<file path="src/rtl/oam_dma_ctrl.sv">
// OAM DMA controller: on a CPU write to DMA_REG_ADDR, stalls the CPU and
// copies one 256-byte page into OAM_DATA_ADDR as 256 read/write pairs,
// with an extra alignment cycle when the trigger lands on an odd parity.
module oam_dma_ctrl #(
    parameter logic [15:0] DMA_REG_ADDR  = 16'h4014,
    parameter logic [15:0] OAM_DATA_ADDR = 16'h2004
) (
    input  logic        clk_ph1,
    input  logic        rst,
    input  logic [15:0] cpu_addr,
    input  logic [7:0]  cpu_data_out,
    input  logic        cpu_R_nW,
    input  logic [7:0]  Data_bus_in,
    output logic [15:0] Addr_bus,
    output logic [7:0]  Data_bus_out,
    output logic        R_nW,
    output logic        cpu_rdy,
    output logic        dma_active
);

    typedef enum logic [2:0] {
        IDLE,
        HALT,
        ALIGN,
        READ,
        WRITE
    } state_t;

    state_t     state_q, state_d;
    logic       parity_q;
    logic [7:0] page_q;
    logic [7:0] index_q;
    logic [7:0] data_q;
    logic       trigger;

    // A DMA starts only on a CPU write to the DMA register while idle.
    assign trigger = (cpu_addr == DMA_REG_ADDR) && !cpu_R_nW;

    // Next-state and bus arbitration; CPU owns the bus only in IDLE.
    always_comb begin
        state_d      = state_q;
        Addr_bus     = cpu_addr;
        Data_bus_out = cpu_data_out;
        R_nW         = cpu_R_nW;
        cpu_rdy      = 1'b0;
        dma_active   = 1'b1;
        case (state_q)
            IDLE: begin
                cpu_rdy    = 1'b1;
                dma_active = 1'b0;
                if (trigger) state_d = HALT;
            end
            HALT: begin
                // Parity flips every clock, so the next cycle is even
                // exactly when the current parity is 1.
                R_nW    = 1'b1;
                state_d = parity_q ? READ : ALIGN;
            end
            ALIGN: begin
                R_nW    = 1'b1;
                state_d = READ;
            end
            READ: begin
                Addr_bus = {page_q, index_q};
                R_nW     = 1'b1;
                state_d  = WRITE;
            end
            WRITE: begin
                Addr_bus     = OAM_DATA_ADDR;
                Data_bus_out = data_q;
                R_nW         = 1'b0;
                state_d      = (index_q == 8'hFF) ? IDLE : READ;
            end
            default: state_d = IDLE;
        endcase
    end

    // State, free-running parity, page/index counters and the data latch.
    always_ff @(posedge clk_ph1) begin
        if (!rst) begin
            state_q  <= IDLE;
            parity_q <= 1'b0;
            page_q   <= 8'h00;
            index_q  <= 8'h00;
            data_q   <= 8'h00;
        end else begin
            state_q  <= state_d;
            parity_q <= ~parity_q;
            if (state_q == IDLE && trigger) begin
                page_q  <= cpu_data_out;
                index_q <= 8'h00;
            end
            if (state_q == READ) data_q <= Data_bus_in;
            // Index wraps within the page; it never carries into page_q.
            if (state_q == WRITE) index_q <= index_q + 8'h01;
        end
    end

endmodule

</file>
<file path="config.mk">
export PLATFORM = asap7
export DESIGN_NAME = oam_dma_ctrl
export DESIGN_NICKNAME = d
export VERILOG_FILES = /design/src/rtl/oam_dma_ctrl.sv
export SDC_FILE = /design/constraint.sdc
export NUM_CORES = 1
export LEC_CHECK = 0
export CAP_MARGIN = 20
export CORE_MARGIN = 2.5
export CORE_UTILIZATION = 25
export CORNER = TC
export DETAILED_ROUTE_END_ITERATION = 7
export DONT_BUFFER_PORTS = 1
export PLACE_DENSITY = 0.5
export SETUP_SLACK_MARGIN = 40.0
export SLEW_MARGIN = 20
export SYNTH_ARGS = -nofsm -noshare
export SYNTH_HDL_FRONTEND = slang
export SYNTH_SLANG_ARGS = --single-unit
</file>
<file path="constraint.sdc">
# times in ps, capacitances in fF
create_clock -name clk_ph1 -period 346 [get_ports clk_ph1]
set_clock_uncertainty 5 [all_clocks]
set_input_delay 17.3 -clock clk_ph1 [delete_from_list [all_inputs] [get_ports clk_ph1]]
set_output_delay 17.3 -clock clk_ph1 [all_outputs]
set_load 1 [all_outputs]
</file>
==> results of run 1 <==
## metrics by stage
step	area (µm²)	utilization	hold slack (ps)	power [W]	setup WS, ps
floorplan	22.5	-	31.7	0.000106	71.4
global placement	23.8	0.276	18.8	0.000107	62.2
detailed placement	23.8	0.276	19.2	0.000107	57.8
CTS	28.0	0.325	1.14	0.000153	41.3
global route	28.4	0.329	9.52	0.000157	39.7
finish	28.4	0.329	11.2	0.000152	51.6
## power by group
group	leakage [nW]	switching [W]	total (W)	internal, W
sequential	6.13	0.000000154	0.0000951	0.0000949
combinational	19.6	0.00000647	0.0000158	0.00000928
clock	0.281	0.0000311	0.0000414	0.0000104
## final timing paths
path | start | end | slack [ps]
worst max-delay path | state_q[0] | Addr_bus[14] | 52
worst min-delay path | cpu_addr[9] | state_q[0] | 11
worst max register to register | state_q[0] | page_q[5] | 58
worst min register to register | parity_q | parity_q | 58
## flip-flops by register name (all words and copies together), names as in the netlist
register / flops
index_q: 8
state_q: 3
data_q: 8
page_q: 8
parity_q: 1
## worst max-delay path, cell delays in order, from the launching register on
cell	delay (ps)
DFFHQNx1	77
OR3x1	36
BUFx3	34
AND2x4	36
AO22x1	32
## cells in the final DEF (no fill, tap or decap), drive strengths merged, types with 5 or more instances in the layout
cell,instances
AND3,9
INV,27
OA21,5
AO22,14
NOR2,9
OR4,8
AND2,7
OA211,17
AO21,13
NAND2,17
DFFHQN,28
OR3,7
BUF,58
## layout make-up
| type | instances | area, µm² |
|---|---|---|
| Clock buffer | 3 | 0.219 |
| Clock inverter | 1 | 0.0729 |
| Fill cell | 437 | 57.9 |
| Inverter | 26 | 1.14 |
| Multi-Input combinational cell | 121 | 12.7 |
| Sequential cell | 28 | 8.16 |
| Tap cell | 68 | 1.98 |
| Timing Repair Buffer | 55 | 4.11 |
## what timing repair did
action / in CTS / in global routing
hold endpoints to repair: 28 / 1
gates resized for setup: 3 / 3
setup buffers: 2 / 0
hold buffers: 49 / 1
setup endpoints to repair: 20 / 20
cloned: 0 / 2
pin swaps: 0 / 3
## kinds of logic after synthesis
group	after synthesis
xor gates and xnor gates	3
and+or+nand+nor	62
DFF	28
AOI/OAI and AO/OA	53
buffers and inverters	38
adders and majority gates	1
## metal layers
metal  global-route usage  vias to the layer above  wire, µm  part of all wire
M7                      0                        -         0                 0
M6                      0                        0         0                 0
M5                 0.0265                        2        87              0.13
M4                 0.0239                       49        74              0.11
M3                 0.0691                      108       299              0.44
M2                 0.0645                      970       222              0.33
M1                      -                      745         -                 -
==> flow_summary.ini, run 1 <==
[synthesis]
synth-compound-area-share = 0.266
yosysSeqAreaShare = 0.363
synth_xor_area_frac = 0.0214
yosysUniqueCellTypes = 24
synth.largest_area_cell = DFFHQNx1
synthTopCellsByArea = DFFHQNx1 (36%), OA211x2 (8.8%), AO22x1 (8.2%), NAND2x1 (6.6%), AO21x1 (5.1%)
synthesis.nets = 220
yosys-top-cells-count = DFFHQNx1 (28), INVx1 (26), NAND2x1 (17), OA211x2 (17), AO22x1 (14)
synth-seq-cells = 28
syn_inst = 185
syn_area_um2 = 22.5
yosysMostFrequentCell = DFFHQNx1
synth_simple_gate_area_frac = 0.250
yosys.area_share.adder = 0.00583
synth_comb_area_leader = compound AO/OA/AOI/OAI gates
yosysTopAreaCellShare = 0.363
ys_async_sr_fraction = 0
synthFlopType = DFFHQNx1
avgSynthCellArea_um2 = 0.122
synth_warnings = 1

[sta]
fmax_mhz = 3400
setup_viol = 0
min_period_over_period = 0.851
final_hold_viol_count = 0
tightest_slew_ps = 91.9
finalMaxSlewViolations = 0
fin_crit_ps = 294
slew_headroom = 0.713
setup-tns-final_ps = 0
rsz0062_at_grt = yes

[floorplanning]
die_y_um = 14.5
initial_core_util = 0.261
die_area_um2 = 210
ios = 62
die_w_um = 14.5
coreArea_um2 = 86.3
row_count = 34

[drt]
vias = 1874
drc = 0
routed_wl_um = 683
drt_iter0_markers = 36
vias_per_cell = 6.21
drtAntennaViolNets = 0
wl_per_cell_um = 2.26
dr.pass1.iters = 4

[place]
dp_cells = 244
detailed_place_hpwl_um = 496
gp_congestion = 0.520
portBuffers = 0

[grt]
grt_overflow = 0
grt_pass1_vias = 1727
grt_max_degree = 29
grt_use_total = 0.0371
grt_pass1_wl_um = 965

[worst_hold_path]
hold_class = in2reg
hold_path_depth = 4

[finish]
drive_gt1_frac = 0.419
fin_nets = 270
area_growth_pct = 26.2
antenna_cells = 0
final_cells = 302

[critical_path]
critical_path_required_ps = 324
cp-end-kind = primary output
start_kind = register
r2r_cells = 6
arrival_ps = 272
worstPathMaxFanout = 18
worstSetupPathType = reg2out

[status]
status = finished clean

[pwr]
p_leak_nw = 26.0
peakVddDrop_uv = 1450
pwr_density_cell_mw_per_mm2 = 5360

[cts]
clkTransAtPathRegs_ps = 50
htreeDepth = 1
clk_latency_ps = 54
numCtsBuffers = 3
root_buffer = BUFx2
cts.sinks = 28
cts_buffer_depth = 2
cts_tree = done

[job]
drv_cap = 0
No activity file was read; power rests on OpenSTA's default activity.
==> run 2: changes to the inputs <==
--- a/config.mk
+++ b/config.mk
@@ -11,7 +11,7 @@
 export CORNER = TC
 export DETAILED_ROUTE_END_ITERATION = 7
 export DONT_BUFFER_PORTS = 1
-export PLACE_DENSITY = 0.5
+export PLACE_DENSITY = 0.51
 export SETUP_SLACK_MARGIN = 40.0
 export SLEW_MARGIN = 20
 export SYNTH_ARGS = -nofsm -noshare
==> constraint.sdc (replaced) <==
# times in ps, capacitances in fF
create_clock -name clk_ph1 -period 260 [get_ports clk_ph1]
set_clock_uncertainty 5 [all_clocks]
set_input_delay 13 -clock clk_ph1 [delete_from_list [all_inputs] [get_ports clk_ph1]]
set_output_delay 13 -clock clk_ph1 [all_outputs]
set_load 1 [all_outputs]
==> run 2 against run 1 <==
- the flow now finishes with violations (setup timing)
- register-to-register slack worse by 68 ps
- flip-flop and latch count stayed put
- hold slack worse by 5.1 ps
- die area stayed put
- worst setup slack worse by 62 ps
- critical path depth is 3 higher
- via count is 7.2% higher
- cell area is 15% higher
- count of clock-buffer cells in the layout stayed put
- combinational power is 57% higher
- final cell count is 8.9% higher
==> flow_summary.ini, run 2 (same netlist as run 1, synthesis figures left out) <==
[status]
status = finished, violations left
violations = setup timing

[floorplanning]
row_count = 34
initial_core_util = 0.261
die_w_um = 14.5
die_area_um2 = 210
die_y_um = 14.5
ios = 62
coreArea_um2 = 86.3

[cts]
numCtsBuffers = 3
cts_tree = done
cts.sinks = 28
clkTransAtPathRegs_ps = 47
htreeDepth = 1
clk_latency_ps = 54
cts_buffer_depth = 2
root_buffer = BUFx2

[drt]
dr.pass1.iters = 3
drt_iter0_markers = 31
vias = 2008
drc = 0
routed_wl_um = 706
wl_per_cell_um = 2.15
vias_per_cell = 6.10
drtAntennaViolNets = 0

[sta]
finalMaxSlewViolations = 0
fmax_mhz = 3700
setup_viol = 31
fin_crit_ps = 270
final_hold_viol_count = 0
min_period_over_period = 1.04
tightest_slew_ps = 93.5
fin_ws_ps = -10.0
rsz0062_at_grt = yes
slew_headroom = 0.708

[place]
gp_congestion = 0.544
placed_area_um2 = 25.1
portBuffers = 0
detailed_place_hpwl_um = 516

[worst_hold_path]
hold_class = in2reg

[critical_path]
cp-end-kind = register
r2r_start = state_q[0]
critical_path_required_ps = 298
r2r_end = page_q[3]
start_kind = register
worstPathMaxFanout = 5
arrival_ps = 308
crit_end = page_q[3]
r2r_cells = 7
cp-startpoint = state_q[0]
worstSetupPathType = reg2reg
rrSetupSlack_ps = -10

[grt]
grt_pass1_wl_mm = 1.06
grt_pass1_vias = 1969
grt_overflow = 0
grt_max_degree = 29
grt_use_total = 0.0402

[pwr]
p_int_w = 0.000156
finalPower_w = 0.000205
power_frac_seq = 0.617
power_frac_comb = 0.121
p_clk_frac = 0.262
peakVddDrop_uv = 2050
pwr_density_cell_mw_per_mm2 = 6270
switchingPower_w = 0.0000495
swShare = 0.241
p_leak_nw = 37.1

[finish]
layout_common_cells = BUFx2 (53), DFFHQNx1 (28), INVx1 (24), OA211x2 (17), BUFx3 (16)
final_common_cell = BUFx2
top_regs = data_q: 8 flops, index_q: 8 flops, page_q: 8 flops
antenna_cells = 0
fin_nets = 297
final_cell_area_um2 = 32.7
drive_gt1_frac = 0.563
area_growth_pct = 45.4

[job]
drv_cap = 0
==> run 2: area by class of cell <==
cell class | count | area [µm²]
repair buffers | 83 | 7.93
flip-flops and latches | 28 | 8.16
clock buffers | 3 | 0.219
clock inverters | 1 | 0.0729
well taps | 68 | 1.98
inverters | 26 | 1.18
multi-input cells | 120 | 13.2
fillers | 400 | 53.6
==> run 2: routing by layer <==
metal / vias to the layer above / GRT usage / wire (µm)
M1: 796 / - / -
M6: 0 / 0 / 0
M2: 1037 / 0.0714 / 232
M3: 127 / 0.0793 / 319
M4: 48 / 0.0267 / 85
M7: - / 0 / 0
M5: 0 / 0.0196 / 69
==> run 2: worst max-delay path, stage by stage (launching register included) <==
cell and delay (ps):
DFFHQNx1 66, NAND2x1 18, BUFx3 24, OR2x2 25, OR4x2 55, BUFx6f 27, NAND2x1 11, OA211x2 27
==> run 2: stage by stage <==
stage,hold slack (ps),setup TNS [ps],utilization,setup slack [ps],cells
after floorplan,27.4,-80.2,-,-10.1,185
after CTS,3.00,-118,0.370,-5.29,327
final,6.09,-175,0.379,-10.0,329
after global placement,14.7,0,0.291,10.7,257
after global routing,4.99,-460,0.379,-17.0,329
after detailed placement,14.9,0,0.291,8.35,257
==> run 2: timing repair <==
| item | CTS | global route |
|---|---|---|
| setup buffers | 12 | 2 |
| resized for setup | 42 | 10 |
| pin swaps | 37 | 10 |
| endpoints found under the setup margin | 42 | 53 |
| hold buffers | 50 | 0 |
| gates cloned | 4 | 0 |
| hold endpoints to repair | 28 | 0 |
==> run 2: how the worst min path moves through the flow <==
stage / startpoint / endpoint / slack, ps / cells after the start
after floorplan: cpu_data_out[0] / page_q[0] / 27 / 1
after global placement: rst / index_q[6] / 15 / 1
after detailed placement: rst / index_q[6] / 15 / 1
after CTS: cpu_addr[9] / state_q[0] / 3 / 4
after global routing: cpu_addr[9] / state_q[0] / 5 / 4
final: cpu_addr[9] / state_q[0] / 6 / 4
==> run 2: power groups by stage <==
| stage | Clock, W | Sequential [W] | Combinational (W) |
|---|---|---|---|
| finish | 0.0000538 | 0.000127 | 0.0000248 |
| global placement | 0 | 0.000133 | 0.00000962 |
| floorplan | 0 | 0.000133 | 0.00000898 |
| detailed placement | 0 | 0.000133 | 0.00000958 |
| global route | 0.0000588 | 0.000127 | 0.0000264 |
| CTS | 0.0000562 | 0.000127 | 0.0000252 |
==> run 3: changes to the inputs <==
--- a/config.mk
+++ b/config.mk
@@ -9,8 +9,11 @@
 export CORE_MARGIN = 2.5
 export CORE_UTILIZATION = 25
 export CORNER = TC
+export CTS_BUF_LIST = BUFx8_ASAP7_75t_R BUFx16f_ASAP7_75t_R
+export CTS_CLUSTER_SIZE = 30
 export DETAILED_ROUTE_END_ITERATION = 7
 export DONT_BUFFER_PORTS = 1
+export MAX_ROUTING_LAYER = M5
 export PLACE_DENSITY = 0.51
 export SETUP_SLACK_MARGIN = 40.0
 export SLEW_MARGIN = 20
==> run 3 against run 2 <==
- the run now ends clean
- non-clock buffer count shrank 22
- total power grew 13%
- sequential share of layout area up 1.7 points
- final cell count is 6.7% lower
- worst setup slack gained 13 ps
- global-route usage is 1.1 points higher
- sequential power is essentially flat
- wire length shrank 0.57%
- utilization shrank 2.4 points
- fmax is 5.0% higher
- critical path depth fell by 2
- cell area fell by 6.3%
- critical path type is now reg2out
- highest routed layer unchanged
==> flow_summary.ini, run 3 (same netlist as run 1, synthesis figures left out) <==
[finish]
top_regs = data_q: 8 flops, index_q: 8 flops, page_q: 8 flops
final_common_cell = BUFx2
layout_common_cells = BUFx2 (33), DFFHQNx1 (28), INVx1 (24), BUFx3 (18), OA211x2 (17)
drive_gt1_frac = 0.515
final_cell_area_um2 = 30.6
num-fill-cells = 416
area_growth_pct = 36.2
regArea_um2 = 8.16
fin_nets = 275
multiInputGateArea_um2 = 13.0
antenna_cells = 0

[floorplanning]
die_y_um = 14.5
die_w_um = 14.5
ios = 62
coreArea_um2 = 86.3
initial_core_util = 0.261
die_area_um2 = 210
row_count = 34

[place]
pre_cts_ws_ps = 8.69
gp_congestion = 0.595
detailed_place_hpwl_um = 519
portBuffers = 0
placed_area_um2 = 25.1

[sta]
fin_ws_ps = 2.75
finalMaxSlewViolations = 0
timing.hold.ws_ps = 6.52
tightest_slew_ps = 91.7
setup_viol = 0
fmax_mhz = 3890
min_period_over_period = 0.989
slew_headroom = 0.713
final_hold_viol_count = 0
rsz0062_at_grt = yes
fin_crit_ps = 257

[grt]
use_m4 = 0.0267
grt_pass1_vias = 1876
grt_overflow = 0
grt_pass1_wl_mm = 1.03
grt_max_degree = 29
grt_use_m3 = 0.0780
grt_use_m2 = 0.0688
grt_use_total = 0.0508
busiest_layer = M3

[worst_hold_path]
hold_class = in2reg
hold_path_depth = 3
holdPathEnd = data_q[0]
holdCritStartpoint = Data_bus_in[0]

[critical_path]
r2r_end = page_q[0]
rrSetupSlack_ps = 5
worstSetupPathType = reg2out
r2r_start = state_q[0]
worstPathMaxFanout = 8
arrival_ps = 239
r2r_cells = 7
critical_path_required_ps = 242
cp-end-kind = primary output
start_kind = register

[status]
status = finished clean

[drt]
vias_per_cell = 6.43
wl_per_cell_um = 2.29
drt_iter0_markers = 70
routed_wl_um = 702
dr.pass1.iters = 2
drtAntennaViolNets = 0
drc = 0
vias = 1974

[pwr]
pwr_density_cell_mw_per_mm2 = 7570
finalPower_w = 0.000232
p_leak_nw = 33.0
peakVddDrop_uv = 3740

[cts]
htreeDepth = 1
cts.sinks = 28
clkTransAtPathRegs_ps = 21
cts_buffer_depth = 2
numCtsBuffers = 3
root_buffer = BUFx8
clk_latency_ps = 48
cts_tree = done

[job]
drv_cap = 0
## run 3: worst max-delay path, cell delays in order (launching register included)
cell	delay [ps]
DFFHQNx1	59
BUFx3	25
OR2x2	28
BUFx12f	22
AND2x4	26
AO22x2	30
## run 3: final cells by class
class / count / share of cell area
Clock buffer: 3 / 0.0171
Clock inverter: 1 / 0.00238
Inverter: 26 / 0.0386
Multi-Input combinational cell: 120 / 0.426
Sequential cell: 28 / 0.267
Tap cell: 68 / 0.0647
Timing Repair Buffer: 61 / 0.185
## run 3: report_power, final
| group | switching (W) | total [W] | internal (W) |
|---|---|---|---|
| clock | 0.0000429 | 0.0000842 | 0.0000413 |
| combinational | 0.00000812 | 0.0000202 | 0.0000121 |
| sequential | 0.000000219 | 0.000127 | 0.000127 |
## run 3: repair_timing
item | CTS | global route
endpoints found under the hold margin | 28 | 0
cloned | 3 | 0
setup buffers | 9 | 1
setup endpoints to repair | 40 | 51
resized for setup | 25 | 13
hold buffers | 33 | 0
pin swaps | 23 | 5
## run 3: routing by layer
metal	vias to the layer above	wire length [µm]
M1	752	-
M2	1048	231
M3	122	320
M4	52	87
M5	0	63
M6	0	0
M7	-	0
## run 3: how the worst max path moves through the flow
stage                     startpoint  depth (start not counted)           to
final                     state_q[2]                          5  Addr_bus[9]
after detailed placement    cpu_R_nW                          6    page_q[7]
after global placement      cpu_R_nW                          6    page_q[7]
after floorplan           state_q[0]                          7    page_q[5]
after CTS                 state_q[2]                          5  Addr_bus[7]
after global routing      state_q[2]                          5  Addr_bus[7]
## run 3: per-stage QoR
stage	utilization	instances	setup TNS [ps]
5_1_grt	0.355	307	-46.2
6_report	0.355	307	0
4_1_cts	0.349	306	0
3_5_place_dp	0.291	257	0
2_1_floorplan	-	185	-80.2
3_3_place_gp	0.291	257	0
